<file path="config.mk">
export PLATFORM = ihp-sg13g2
export DESIGN_NAME = hazard_unit
export DESIGN_NICKNAME = d
export VERILOG_FILES = /design/src/rtl/hazard_unit_pkg.sv /design/src/rtl/hazard_unit_muldiv_timer.sv /design/src/rtl/hazard_unit.sv
export SDC_FILE = /design/constraint.sdc
export NUM_CORES = 1
export LEC_CHECK = 0
export ABC_AREA = 0
export BUFFER_PORTS_ARGS = -buffer_cell sg13g2_buf_1
export CORE_AREA = 22 22 85 88
export DETAILED_ROUTE_END_ITERATION = 6
export DIE_AREA = 0 0 107 110
export PLACE_DENSITY_LB_ADDON = 0.3
export RECOVER_POWER = 50
export SLEW_MARGIN = 10
export SYNTH_ARGS = -nofsm -noshare
export SYNTH_HDL_FRONTEND = slang
export SYNTH_SLANG_ARGS = --single-unit
</file>
<file path="constraint.sdc">
create_clock -name clk -period 2.1 [get_ports clk]
set_input_delay 0.21 -clock clk [delete_from_list [all_inputs] [get_ports clk]]
set_output_delay 0.21 -clock clk [all_outputs]
set_load 0.005 [all_outputs]
</file>
<file path="src/rtl/hazard_unit_pkg.sv">
// Shared pipeline constants for the hazard unit: Hi/Lo timer state encoding,
// default mult/div latencies and the hard-wired zero register.
package hazard_unit_pkg;

    localparam logic [0:0] ST_IDLE = 1'b0;
    localparam logic [0:0] ST_BUSY = 1'b1;

    localparam int MULT_LAT_DEF = 4;
    localparam int DIV_LAT_DEF  = 32;

    localparam logic [4:0] REG_ZERO = 5'd0;

    // True when a producer writing regAddr feeds an operand the ID instruction reads.
    // $0 never creates a dependency because writes to it are discarded.
    function automatic logic regMatch(
        input logic [4:0] regAddr,
        input logic       usesRs,
        input logic [4:0] rsAddr,
        input logic       usesRt,
        input logic [4:0] rtAddr
    );
        return (regAddr != REG_ZERO) &&
               ((usesRs && (regAddr == rsAddr)) || (usesRt && (regAddr == rtAddr)));
    endfunction

endpackage

</file>
<file path="src/rtl/hazard_unit_muldiv_timer.sv">
// Hi/Lo occupancy timer: counts down the mult/div latency after an op enters EX.
// A start seen while already busy is ignored.
module muldiv_timer
    import hazard_unit_pkg::*;
#(
    parameter int MULT_LAT = MULT_LAT_DEF,
    parameter int DIV_LAT  = DIV_LAT_DEF
) (
    input  logic clk,
    input  logic reset,
    input  logic start,
    input  logic is_div,
    output logic busy
);

    localparam logic [5:0] MULT_CNT = 6'(MULT_LAT);
    localparam logic [5:0] DIV_CNT  = 6'(DIV_LAT);

    logic [0:0] state;
    logic [0:0] stateNext;
    logic [5:0] cnt;
    logic [5:0] cntNext;

    always_comb begin
        stateNext = state;
        cntNext   = cnt;
        case (state)
            ST_IDLE: begin
                if (start) begin
                    cntNext   = is_div ? DIV_CNT : MULT_CNT;
                    stateNext = ST_BUSY;
                end
            end
            ST_BUSY: begin
                // Leaving on cnt==1 makes BUSY last exactly the loaded count.
                cntNext = cnt - 6'd1;
                if (cnt == 6'd1) begin
                    stateNext = ST_IDLE;
                end
            end
            default: begin
                stateNext = ST_IDLE;
                cntNext   = 6'd0;
            end
        endcase
    end

    always_ff @(posedge clk) begin
        if (reset) begin
            state <= ST_IDLE;
            cnt   <= 6'd0;
        end else begin
            state <= stateNext;
            cnt   <= cntNext;
        end
    end

    // Masked by reset so the flag is quiet before the first reset edge too.
    assign busy = (state == ST_BUSY) && !reset;

endmodule

</file>
<file path="src/rtl/hazard_unit.sv">
// Pipeline hazard detection: load-use, ID-stage branch operand and Hi/Lo
// stalls, plus IF/ID flush for taken control transfers.
module hazard_unit
    import hazard_unit_pkg::*;
#(
    parameter int MULT_LAT = MULT_LAT_DEF,
    parameter int DIV_LAT  = DIV_LAT_DEF
) (
    input  logic       clk,
    input  logic       reset,
    input  logic [4:0] IF_ID_RsAddr,
    input  logic [4:0] IF_ID_RtAddr,
    input  logic       ID_UsesRs,
    input  logic       ID_UsesRt,
    input  logic       ID_Branch,
    input  logic       ID_BranchTaken,
    input  logic       ID_Jump,
    input  logic       ID_ReadsHiLo,
    input  logic       ID_IsMulDiv,
    input  logic       ID_EX_RegWr,
    input  logic [4:0] ID_EX_RegWrAddr,
    input  logic       ID_EX_MemRead,
    input  logic       ID_EX_MulDivStart,
    input  logic       ID_EX_IsDiv,
    input  logic       EX_MEM_MemRead,
    input  logic [4:0] EX_MEM_RegWrAddr,
    output logic       PC_Stall,
    output logic       IF_ID_Stall,
    output logic       IF_ID_Flush,
    output logic       ID_EX_Flush,
    output logic       MulDiv_Busy
);

    logic exMatch;
    logic memMatch;
    logic loadUse;
    logic brHazard;
    logic hiloHazard;
    logic stall;
    logic timerBusy;

    muldiv_timer #(
        .MULT_LAT (MULT_LAT),
        .DIV_LAT  (DIV_LAT)
    ) uTimer (
        .clk    (clk),
        .reset  (reset),
        .start  (ID_EX_MulDivStart),
        .is_div (ID_EX_IsDiv),
        .busy   (timerBusy)
    );

    assign exMatch  = regMatch(ID_EX_RegWrAddr, ID_UsesRs, IF_ID_RsAddr, ID_UsesRt, IF_ID_RtAddr);
    assign memMatch = regMatch(EX_MEM_RegWrAddr, ID_UsesRs, IF_ID_RsAddr, ID_UsesRt, IF_ID_RtAddr);

    assign loadUse  = ID_EX_MemRead && exMatch;
    // Branches compare in ID, so any EX result or an in-flight load in MEM is too late.
    assign brHazard = ID_Branch && ((ID_EX_RegWr && exMatch) || (EX_MEM_MemRead && memMatch));
    assign hiloHazard = (ID_ReadsHiLo || ID_IsMulDiv) && (timerBusy || ID_EX_MulDivStart);

    assign stall = (loadUse || brHazard || hiloHazard) && !reset;

    assign PC_Stall    = stall;
    assign IF_ID_Stall = stall;
    assign ID_EX_Flush = stall;
    // A stalled branch has stale operands, so its redirect waits for the retry.
    assign IF_ID_Flush = (ID_Jump || (ID_Branch && ID_BranchTaken)) && !stall && !reset;
    assign MulDiv_Busy = timerBusy;

endmodule

</file>
-- Word-level counts from Yosys, hierarchy flattened
Cells that the tools add are included.
- output and inout port bits: 5
- register bits: 7
- input port bits: 34
- logic and storage cells: 44
- equality and inequality tests: 6
- bitwise logic cells: 1
- mux-type cells: 6
- add/subtract/negate cells: 1
- reduce and logical (&&, ||, !) cells: 28
- operator list (cell ; count):
    $eq 5x5->1 ; 4
    $logic_and 1x1->1 ; 16
    $mux 6 ; 2
    $pmux 6 s2 ; 1
    $reduce_bool 5->1 ; 2
    $logic_or 1x1->1 ; 8
    $eq 6x1->1 const B ; 1
    $sub 6x1->6 const B ; 1
    $logic_not 1->1 ; 2
    $mux 1 ; 2
    $ne 2x2->1 const B ; 1
    $pmux 1 s2 ; 1
    $not 1->1 ; 1

-- Depth between registers and ports, before layout
Gate-level depths: netlist (run 1).
- depth in word-level cells: 13
- gate-level depth with buffers: 6
- mapped depth without buffers: 5

-- Hierarchy
Synthesis (run 1) repeated with hierarchy kept, for this count alone.
- cell total of the unflattened synthesis: 99
- area, all modules: 1366.1 sq um
- modules (own cells, without submodules) (module ; times used ; area each (sq um) ; cells each):
    muldiv_timer ; 1 ; 751.1 ; 49
    hazard_unit ; 1 ; 615.0 ; 50

-- Worst setup path before layout (run 1)
Ideal clock, no wire load.
- path type: in2out
- from: in IF_ID_RtAddr[4]
- to: out IF_ID_Stall
- arrival: 0.847 ns
- buffers on the path: 1
- path slack: 1.043 ns
- data required time: 1.890 ns
- stages: 6
- path through: xor2_1 nor4_1 a22oi_1 nor3_1 or3_1 buf_1
- longest elaborated chain between the ends: 10
- RTL lines (element ; line ; RTL):
    start: declaration ; hazard_unit.sv:12 ; input logic [4:0] IF_ID_RtAddr,
    $eq 5x5->1 ; hazard_unit_pkg.sv:23 ; ((usesRs && (regAddr == rsAddr)) || (usesRt && (regAddr == rtAddr)));
    $logic_and 1x1->1 ; hazard_unit_pkg.sv:23 ;
    $logic_or 1x1->1 ; hazard_unit_pkg.sv:23 ;
    $logic_and 1x1->1 ; hazard_unit_pkg.sv:22 ; return (regAddr != REG_ZERO) &&
    $logic_and 1x1->1 ; hazard_unit.sv:58 ; assign brHazard = ID_Branch && ((ID_EX_RegWr && exMatch) || (EX_MEM_MemRead && memMatch));
    $logic_or 1x1->1 ; hazard_unit.sv:58 ;
    $logic_and 1x1->1 ; hazard_unit.sv:58 ;
    $logic_or 1x1->1 (*) (2 in series) ; hazard_unit.sv:61 ; assign stall = (loadUse || brHazard || hiloHazard) && !reset;
    $logic_and 1x1->1 (*) ; hazard_unit.sv:61 ;
    end: declaration ; hazard_unit.sv:28 ; output logic IF_ID_Stall,
Mark *: on every way between the ends. The rest lies on a longest branch, timed or not.

-- Final worst setup path (run 1)
- from: in ID_EX_RegWrAddr[4]
- to: out PC_Stall
- longest elaborated chain between the ends: 10
- RTL lines (element ; line ; RTL):
    start: declaration ; hazard_unit.sv:21 ; input logic [4:0] ID_EX_RegWrAddr,
    $eq 5x5->1 ; hazard_unit_pkg.sv:23 ;
    $logic_and 1x1->1 ; hazard_unit_pkg.sv:23 ;
    $logic_or 1x1->1 ; hazard_unit_pkg.sv:23 ;
    $logic_and 1x1->1 (*) ; hazard_unit_pkg.sv:22 ;
    $logic_and 1x1->1 ; hazard_unit.sv:58 ;
    $logic_or 1x1->1 ; hazard_unit.sv:58 ;
    $logic_and 1x1->1 ; hazard_unit.sv:58 ;
    $logic_or 1x1->1 (*) (2 in series) ; hazard_unit.sv:61 ;
    $logic_and 1x1->1 (*) ; hazard_unit.sv:61 ;
    end: declaration ; hazard_unit.sv:27 ; output logic PC_Stall,
Marked as above.

==> impl_metrics.csv, run 1 <==
group,metric,value,unit
outcome,status,"finished clean",
synthesis,synth_cell_types,24,
pwr,sw_frac_of_total,24.0,%
timing,hold_viol_final,0,
timing,relSlewSlack,88.7,%
setup_path,worstReg2RegStart,"uTimer.state$_SDFF_PP0_",
clock_tree,ctsRootBufferMaster,"buf_2",
finish,design_area,1590,µm²
setup_path,crit_type,"primary input to output pin",
pwr,power.internal,0.000268,W
setup_path,crit_path_end_kind,"output pin",
floorplan,initial_core_util,31.0,%
finish,layout-drive-gt1-share,5.11,%
synthesis,synth_most_common_cell,"xor2_1",
place,postPlaceCellArea,1570,µm²
pwr,leakage,155,nW
synthesis,yosys.area_share.xor_xnor,23.2,%
detailed_routing,ant_nets,0,
hold_path,hold_end,"uTimer.cnt[2]$_SDFFE_PP0P_",
hold_path,min_from,"ID_EX_IsDiv",
synthesis,syn_area_per_cell,13.9,µm²
finish,layoutNonFillerInstCount,137,
floorplan,io_pins,39,
pwr,power,0.000352,W
timing,worst_slew_pin_slew,0.284,ns
timing,drv_fanout,0,
timing,fin_crit_sh,62.5,%
hold_path,hold_depth,4,
detailed_routing,drtIter0Drc,51,
clock_tree,clk_pin_slew_worst_paths,0.05,ns
synthesis,yosysTopAreaCell,"dfrbpq_1",
clock_tree,htreeDepth,1,
clock_tree,cts_buffer_depth,2,
timing,final.min_clock_period,1.31,ns
setup_path,worstSetupStartpointType,"primary input",
clock_tree,clock_sinks,7,
synthesis,synth_top_area_share,27.4,%
grt,grt_pass1_vias,765,
clock_tree,cts_resized,0,
synthesis,muxShareOfSynthArea,0,%
synthesis,mappedNetlistArea,1250,µm²
detailed_routing,firstDrtPassIters,4,
detailed_routing,drcViolationCount,0,
floorplan,dieArea,11800,µm²
floorplan,die_x,107,µm
synthesis,synth_compound_area_share,12.6,%
synthesis,yosys.area_share.simple,34.2,%
pwr,pwr-share-seq,56.8,%
detailed_routing,viasPerCell,5.33,
clock_tree,cts_post_setup_buffers_inserted,0,
finish,synthToLayoutAreaGrowth,27.2,%
detailed_routing,drt_wl_total,3190,µm
clock_tree,cts_tree,"built",
timing,finalSetupViolCount,0,
clock_tree,hold_buffers,0,
grt,grt_max_degree,9,
floorplan,placementRows,17,
finish,seq_area,343,µm²
synthesis,ys_ff_latch,7,
grt,track_usage,3.95,%
detailed_routing,via_count,730,
hold_path,hold_path_class,"primary input to register",
finish,diodes,0,
timing,rsz0062_at_grt,"no",
timing,fmax,0.762,GHz
place,dp_cells,133,
grt,grt_first_pass_wirelength,4950,µm
pwr,p_per_area,221,nW/µm²
synthesis,yosys-top-cells-area,"dfrbpq_1 (27%), xor2_1 (19%), nor4_1 (6.1%), nor2b_1 (5.1%), xnor2_1 (4.6%)",
floorplan,core,4040,µm²
setup_path,r2r_cells,6,
finish,multi_input_area,873,µm²
pwr,ir_worst_vdd,1.06,mV
timing,holdWs,0.312,ns
finish,final.fill_count,277,
setup_path,r2r_slack,0.96,ns
synthesis,yosysSeqAreaShare,27.4,%
setup_path,critPathMaxFanout,3,
synthesis,synth_comb_area_leader,"simple AND/OR/NAND/NOR gates",
synthesis,netlist_top_cells_count,"xor2_1 (16), dfrbpq_1 (7), nor2b_1 (7), nor4_1 (7)",
grt,antenna_found_initial,0,
floorplan,fp.dieH,110,µm
synthesis,synth_ff_type,"dfrbpq_1",
clock_tree,cts_made_buffers,3,
timing,setup_tns,0,ns
grt,grt_overflow,0,
setup_path,cp.required,1.89,ns
floorplan,tap_cells,0,
pwr,combPwrFrac,25.6,%
timing,finClkSkew,0.00626,ns
setup_path,r2r-end,"uTimer.cnt[5]$_SDFFE_PP0P_",
pwr,switchingPower,0.0000844,W
setup_path,arrival,1.10,ns
pwr,pwr-share-clk,17.6,%
place,gp_congestion,0.601,
synthesis,synthCells,90,
detailed_routing,wire_per_inst,23.3,µm
timing,report.final.slew_viol_count,0,
place,io_buffers,38,
finish,nets,172,
synthesis,yosys_warnings,1,
run,drv_cap,0,
clock_tree,clk-insertion-delay-late,0.15,ns
place,dp_hpwl,2810,µm
[worst max-delay path, stage by stage]
cell and delay [ns]:
buf_1 0.09, xor2_1 0.11, nor4_1 0.22, a22oi_1 0.14
nor3_1 0.13, or3_1 0.12, buf_1 0.08
[area by class of cell]
type | count | area share (%)
multi-input cells | 78 | 54.7
flip-flops and latches | 7 | 21.5
repair buffers | 40 | 18.2
tie cells | 7 | 3.19
clock buffers | 3 | 1.71
clock inverters | 1 | 0.341
inverters | 1 | 0.341
[state kept, by name, summed over array words and instances, names as in the netlist]
name,count
uTimer.cnt,6
uTimer.state,1
[stage by stage]
step           util [%]  setup slack, ns
3_3_place_gp       38.8            0.816
2_1_floorplan         -             1.04
6_report           39.5            0.788
4_1_cts            39.6            0.793
3_5_place_dp       38.8            0.793
5_1_grt            39.5            0.717
[cells by family after synthesis]
family	after synthesis
AO/OA/AOI/OAI	16
buffers and inverters	4
flip-flops	7
AND/OR/NAND/NOR	42
XOR/XNOR	20
other	1
[power groups by stage]
| stage | sequential (W) | clock, W | combinational (W) |
|---|---|---|---|
| floorplan | 0.000202 | 0 | 0.0000553 |
| global placement | 0.000202 | 0 | 0.0000887 |
| global route | 0.000201 | 0.0000716 | 0.000101 |
| CTS | 0.000200 | 0.0000656 | 0.0000905 |
| finish | 0.000200 | 0.0000619 | 0.0000902 |
| detailed placement | 0.000203 | 0 | 0.0000904 |
[layout by cell type, fill, tap and decap left out, types with 5 or more instances in the layout]
cell type,count
nor2_1,6
nor3_1,5
buf_1,40
nor4_1,7
tiehi,7
dfrbpq_1,7
a21oi_1,6
nor2b_1,8
o21ai_1,5
xor2_1,16
[how the worst max path moves through the flow]
stage,slack (ns),end,from
final,0.79,PC_Stall,ID_EX_RegWrAddr[4]
after global routing,0.72,IF_ID_Stall,EX_MEM_RegWrAddr[4]
after detailed placement,0.79,PC_Stall,ID_EX_RegWrAddr[4]
after global placement,0.82,ID_EX_Flush,ID_EX_RegWrAddr[4]
after floorplan,1.04,IF_ID_Stall,IF_ID_RtAddr[4]
after CTS,0.79,PC_Stall,ID_EX_RegWrAddr[4]
[routing by layer]
metal / track usage, % / routed length (µm)
Metal5: 0 / 0
Metal3: 6.50 / 1530
Metal2: 9.56 / 1600
Metal4: 0.0817 / 63
Power figures use the tool's default switching activity.
==> run 2: changes to the inputs <==
Settings changed: ABC_AREA 0 to 1.
Clock period 2.1 ns to 1.35 ns, I/O delays scaled along.
==> run 2 against run 1 <==
Flip-flop and latch count did not move. Critical path type is now register to output pin. Largest cell class unchanged. Routed wire length increased by 3.5%. Power rose by 56%. Global-route usage up 0.16 points. Clock skew decreased by 0.0032 ns. Synthesized area increased by 8.0%. Worst hold slack got worse by 0.12 ns. Synthesized cell count is 34% higher. Utilization up 2.3 points. Non-clock buffer count shrank 2.
==> impl_metrics.csv, run 2 <==
group,metric,value,unit
synthesis,muxShareOfSynthArea,0,%
floorplan,io_pins,39,
floorplan,core,4040,µm²
setup_path,r2r_slack,0.39,ns
setup_path,crit_path_end_kind,"output pin",
setup_path,r2r-end,"uTimer.cnt[5]$_SDFFE_PP0P_",
clock_tree,hold_buffers,0,
timing,drv_fanout,0,
hold_path,min_from,"reset",
finish,nets,202,
floorplan,placementRows,17,
setup_path,path_cells,"inv_1, nor2_1, inv_1, nand2_1, o21ai_1, nand2_1, nor2b_1, nor2b_2, buf_1",
setup_path,r2r_cells,7,
place,dp_cells,163,
grt,grt_pass1_vias,862,
detailed_routing,wire_per_inst,19.8,µm
pwr,leakage,148,nW
finish,synthToLayoutAreaGrowth,24.7,%
setup_path,crit_type,"register to output pin",
detailed_routing,via_count,811,
place,io_buffers,38,
detailed_routing,firstDrtPassIters,4,
detailed_routing,viasPerCell,4.86,
finish,final_common_cell,"buf_1",
place,postPlaceCellArea,1660,µm²
synthesis,syn_area_per_cell,11.2,µm²
synthesis,synth_top_area_share,25.3,%
synthesis,netlist_top_cells_count,"nand2_1 (28), inv_1 (14), nor2_1 (13), xnor2_1 (13), o21ai_1 (9)",
clock_tree,clock_sinks,7,
clock_tree,cts_resized,0,
grt,grt_max_degree,7,
outcome,status,"finished clean",
synthesis,ys_ff_latch,7,
synthesis,mappedNetlistArea,1350,µm²
finish,top_register,"uTimer.cnt",
synthesis,yosys-top-cells-area,"dfrbpq_1 (25%), nand2_1 (15%), xnor2_1 (14%), nor2_1 (7.0%), o21ai_1 (6.0%)",
grt,grt_first_pass_wirelength,5250,µm
setup_path,worstSetupStartpointType,"register",
synthesis,synth_most_common_cell,"nand2_1",
setup_path,crit_buf_inv,3,
hold_path,hold_depth,2,
setup_path,worst-path-stages,9,
pwr,p_per_area,326,nW/µm²
detailed_routing,drcViolationCount,0,
detailed_routing,drt_wl_total,3300,µm
setup_path,crit_slowest_cell,"dfrbpq_1",
timing,hold_viol_final,0,
grt,track_usage,4.12,%
synthesis,synth_comb_area_leader,"simple AND/OR/NAND/NOR gates",
setup_path,worstReg2RegStart,"uTimer.cnt[0]$_SDFFE_PP0P_",
floorplan,tap_cells,0,
timing,setup_tns,0,ns
synthesis,yosysTopAreaCell,"dfrbpq_1",
timing,final.min_clock_period,1.09,ns
finish,reg_top3,"uTimer.cnt x6, uTimer.state x1",
setup_path,cpLargestDelayFamily,"simple AND/OR/NAND/NOR gates",
clock_tree,ctsRootBufferMaster,"buf_2",
floorplan,dieArea,11800,µm²
clock_tree,cts_made_buffers,3,
clock_tree,cts_tree,"built",
finish,design_area,1690,µm²
timing,finalSetupViolCount,0,
setup_path,cp_slowest_stage_delay,0.24,ns
run,drv_cap,0,
finish,layoutNonFillerInstCount,167,
hold_path,hold_end,"uTimer.cnt[4]$_SDFFE_PP0P_",
timing,worst_slew_pin_slew,0.140,ns
timing,fin_crit_sh,80.9,%
grt,antenna_found_initial,0,
floorplan,die_x,107,µm
synthesis,yosys_warnings,1,
finish,utilization,41.8,%
synthesis,synth_cell_types,21,
finish,diodes,0,
pwr,power,0.000549,W
setup_path,arrival,0.96,ns
synthesis,synthCells,121,
clock_tree,cts_post_setup_buffers_inserted,0,
detailed_routing,ant_nets,0,
synthesis,synth_compound_area_share,12.5,%
finish,final_cell_mix,"buf_1 (38), nand2_1 (28), inv_1 (15)",
clock_tree,cts_buffer_depth,2,
timing,rsz0062_at_grt,"no",
timing,finClkSkew,0.00301,ns
timing,report.final.slew_viol_count,0,
floorplan,initial_core_util,33.5,%
clock_tree,clk-insertion-delay-late,0.15,ns
hold_path,hold_path_class,"primary input to register",
place,dp_hpwl,3000,µm
grt,grt_overflow,0,
timing,fmax,0.916,GHz
place,gp_congestion,0.512,
timing,relSlewSlack,94.4,%
pwr,ir_worst_vdd,2.65,mV
detailed_routing,drtIter0Drc,29,
synthesis,synth_ff_type,"dfrbpq_1",
floorplan,fp.dieH,110,µm
setup_path,critPathMaxFanout,6,
synthesis,yosysSeqAreaShare,25.3,%
finish,largest_register_ffs,6,
clock_tree,htreeDepth,1,
setup_path,cp.required,1.22,ns
synthesis,yosys.area_share.xor_xnor,17.2,%
finish,layout-drive-gt1-share,4.19,%
clock_tree,clk_pin_slew_worst_paths,0.04,ns
synthesis,yosys.area_share.simple,37.3,%
-- run 2: metrics by stage --
step	hold WS [ns]	setup WS, ns
6_report	0.195	0.258
2_1_floorplan	0.188	0.505
3_5_place_dp	0.312	0.325
5_1_grt	0.200	0.0873
4_1_cts	0.197	0.239
3_3_place_gp	0.310	0.348
-- run 2: cell families (layout without fill, tap and decap cells) --
family          Yosys count  count (layout)
flops                     7               7
other cells               1               7
xor+xnor                 16              16
buf+inv                  17              57
simple gates             62              62
compound gates           18              18
-- run 2: per-layer routing --
layer	GRT usage (%)	wire (µm)	part of all wire, %
Metal3	5.89	1340	40
Metal2	11.2	1940	59
Metal5	0	0	0
Metal4	0	23	0.70
-- run 2: area by class of cell --
type                    instances  area [µm²]
clock inverters                 1        5.44
fillers                       284        2350
repair buffers                 38         276
clock buffers                   3        27.2
flip-flops and latches          7         343
multi-input cells              96         902
tie cells                       7        50.8
inverters                      15        83.5
-- run 2: report_power, final --
part	internal [W]	switching, W
sequential	0.000304	0.0000108
combinational	0.0000654	0.0000795
clock	0.0000459	0.0000434
-- run 2: how the worst max path moves through the flow --
| stage | end | slack, ns | startpoint |
|---|---|---|---|
| 2_1_floorplan | IF_ID_Stall | 0.51 | uTimer.state$_SDFF_PP0_ |
| 3_3_place_gp | ID_EX_Flush | 0.35 | ID_EX_RegWrAddr[3] |
| 3_5_place_dp | IF_ID_Stall | 0.32 | ID_EX_RegWrAddr[3] |
| 4_1_cts | IF_ID_Stall | 0.24 | uTimer.state$_SDFF_PP0_ |
| 5_1_grt | ID_EX_Flush | 0.09 | uTimer.state$_SDFF_PP0_ |
| 6_report | PC_Stall | 0.26 | uTimer.state$_SDFF_PP0_ |
==> run 3: changes to the inputs <==
Clock period 1.35 ns to 1 ns, I/O delays scaled along.
==> run 3 against run 2 <==
Via count up 2.6%. Final area is 5.5% higher. Clock power is 35% higher. Worst setup slack got worse by 0.19 ns. Flip-flop and latch count is the same. Worst hold slack improved by 0.040 ns. Non-clock buffer count grew 4. First-iteration DRC count decreased by 6.9%. Critical endpoint unchanged.
==> impl_metrics.csv, run 3 (synthesis results as in run 2) <==
group,metric,value,unit
floorplan,io_pins,39,
timing,hold_viol_final,0,
floorplan,tap_cells,0,
timing,finClkSkew,0.00341,ns
place,postPlaceCellArea,1670,µm²
clock_tree,clock_sinks,7,
detailed_routing,drt_wl_total,3340,µm
timing,relSlewSlack,94.4,%
grt,antenna_found_initial,0,
finish,final.fill_count,274,
setup_path,cpLargestDelayFamily,"simple AND/OR/NAND/NOR gates",
detailed_routing,drtIter0Drc,27,
outcome,status,"finished clean",
timing,fmax,1.07,GHz
setup_path,arrival,0.83,ns
floorplan,core,4040,µm²
finish,layout-drive-gt1-share,18.1,%
timing,setup_tns,0,ns
finish,final_common_cell,"buf_1",
finish,nets,206,
setup_path,cp_slowest_stage_delay,0.20,ns
finish,synthToLayoutAreaGrowth,31.5,%
setup_path,crit_path_end_kind,"output pin",
grt,grt_max_degree,7,
hold_path,min_from,"ID_EX_MulDivStart",
timing,final.min_clock_period,0.934,ns
timing,rsz0062_at_grt,"yes",
timing,worst_slew_pin_slew,0.140,ns
timing,report.final.slew_viol_count,0,
detailed_routing,ant_nets,0,
finish,final_cell_mix,"buf_1 (31), nand2_1 (24), buf_2 (14)",
clock_tree,cts_tree,"built",
setup_path,critPathMostFrequentCell,"nor2b_2",
timing,finalSetupViolCount,0,
pwr,p_per_area,428,nW/µm²
setup_path,cp.required,0.90,ns
timing,drv_fanout,0,
timing,fin_crit_sh,93.4,%
floorplan,die_x,107,µm
floorplan,fp.dieH,110,µm
setup_path,crit_buf_inv,3,
clock_tree,htreeDepth,1,
run,drv_cap,0,
setup_path,crit_slowest_cell,"dfrbpq_2",
hold_path,hold_depth,4,
floorplan,initial_core_util,33.5,%
place,gp_congestion,0.512,
place,dp_hpwl,2930,µm
setup_path,path_cells,"inv_4, nor2_2, inv_2, nand2_2, o21ai_1, nand2_1, nor2b_2, nor2b_2, buf_2",
timing,holdWs,0.235,ns
pwr,ir_worst_vdd,3.48,mV
detailed_routing,via_count,832,
setup_path,r2r-end,"uTimer.cnt[5]$_SDFFE_PP0P_",
hold_path,hold_path_class,"primary input to register",
place,io_buffers,38,
detailed_routing,firstDrtPassIters,4,
setup_path,worstReg2RegStart,"uTimer.state$_SDFF_PP0_",
detailed_routing,drcViolationCount,0,
detailed_routing,viasPerCell,4.87,
hold_path,hold_end,"uTimer.cnt[1]$_SDFFE_PP0P_",
setup_path,r2r_slack,0.09,ns
finish,diodes,0,
grt,grt_overflow,0,
floorplan,placementRows,17,
finish,top_register,"uTimer.cnt",
clock_tree,cts_made_buffers,3,
detailed_routing,wire_per_inst,19.6,µm
clock_tree,cts_buffer_depth,2,
clock_tree,clk-insertion-delay-late,0.15,ns
grt,grt_first_pass_wirelength,5440,µm
grt,track_usage,4.20,%
setup_path,worstSetupStartpointType,"register",
clock_tree,clk_pin_slew_worst_paths,0.04,ns
finish,reg_top3,"uTimer.cnt x6, uTimer.state x1",
pwr,leakage,145,nW
setup_path,critPathMaxFanout,3,
grt,grt_pass1_vias,926,
setup_path,crit_type,"register to output pin",
floorplan,dieArea,11800,µm²
finish,design_area,1780,µm²
finish,largest_register_ffs,6,
setup_path,r2r_cells,7,
clock_tree,ctsRootBufferMaster,"buf_2",
[run 3: cell types whose count changed in the layout (fill, tap and decap cells not counted), sizes merged]
cell / change
buf: +4
[run 3: what timing repair did]
action                                  4_1_cts  5_1_grt
setup buffers                                 1        2
gates resized for setup                       1       23
pin swaps                                     0        5
endpoints found under the setup margin        4        4
hold buffers                                  0        0
hold endpoints to repair                      0        0
[run 3: power by group]
part           internal, W  switching [W]  total, W
clock network    0.0000620      0.0000591  0.000121
logic             0.000101       0.000115  0.000216
registers         0.000412      0.0000132  0.000425
[run 3: stage by stage]
stage	worst slack, ns	instances	utilization, %	total power [W]
after floorplan	0.190	127	-	0.000547
after global placement	0.0662	164	41.2	0.000621
after detailed placement	0.0356	164	41.2	0.000624
after CTS	0.00852	169	42.3	0.000752
after global routing	-0.0192	171	44.1	0.000814
final	0.0665	171	44.1	0.000762
[run 3: worst reg2reg max path: stages (launching register included)]
cell	delay, ns
dfrbpq_2	0.20
buf_1	0.12
nand3_1	0.15
nor2_2	0.09
nand2b_2	0.07
nand3_1	0.04
nand2_1	0.05
a21oi_1	0.06
[run 3: routing by layer]
| metal | global-route usage, % | vias up | wire length [µm] |
|---|---|---|---|
| Metal2 | 11.4 | 340 | 1930 |
| Metal1 | - | 479 | - |
| Metal3 | 5.99 | 13 | 1360 |
| Metal4 | 0 | 0 | 52 |
| Metal5 | 0 | - | 0 |
[run 3: layout make-up]
class | count | area, µm² | area share [%]
Clock buffer | 3 | 27.2 | 1.53
Clock inverter | 1 | 5.44 | 0.306
Inverter | 15 | 92.5 | 5.20
Multi-Input combinational cell | 96 | 934 | 52.5
Sequential cell | 7 | 345 | 19.4
Tie cell | 7 | 50.8 | 2.85
Timing Repair Buffer | 42 | 325 | 18.2
[run 3: how the worst max path moves through the flow]
stage | from | to | slack, ns | cells past startpoint
after detailed placement | ID_EX_RegWrAddr[3] | ID_EX_Flush | 0.04 | 11
after floorplan | uTimer.state$_SDFF_PP0_ | IF_ID_Stall | 0.19 | 9
after CTS | uTimer.state$_SDFF_PP0_ | ID_EX_Flush | 0.009 | 9
final | uTimer.state$_SDFF_PP0_ | PC_Stall | 0.07 | 9
after global placement | ID_EX_RegWrAddr[3] | ID_EX_Flush | 0.07 | 11
after global routing | EX_MEM_RegWrAddr[4] | ID_EX_Flush | -0.02 | 10
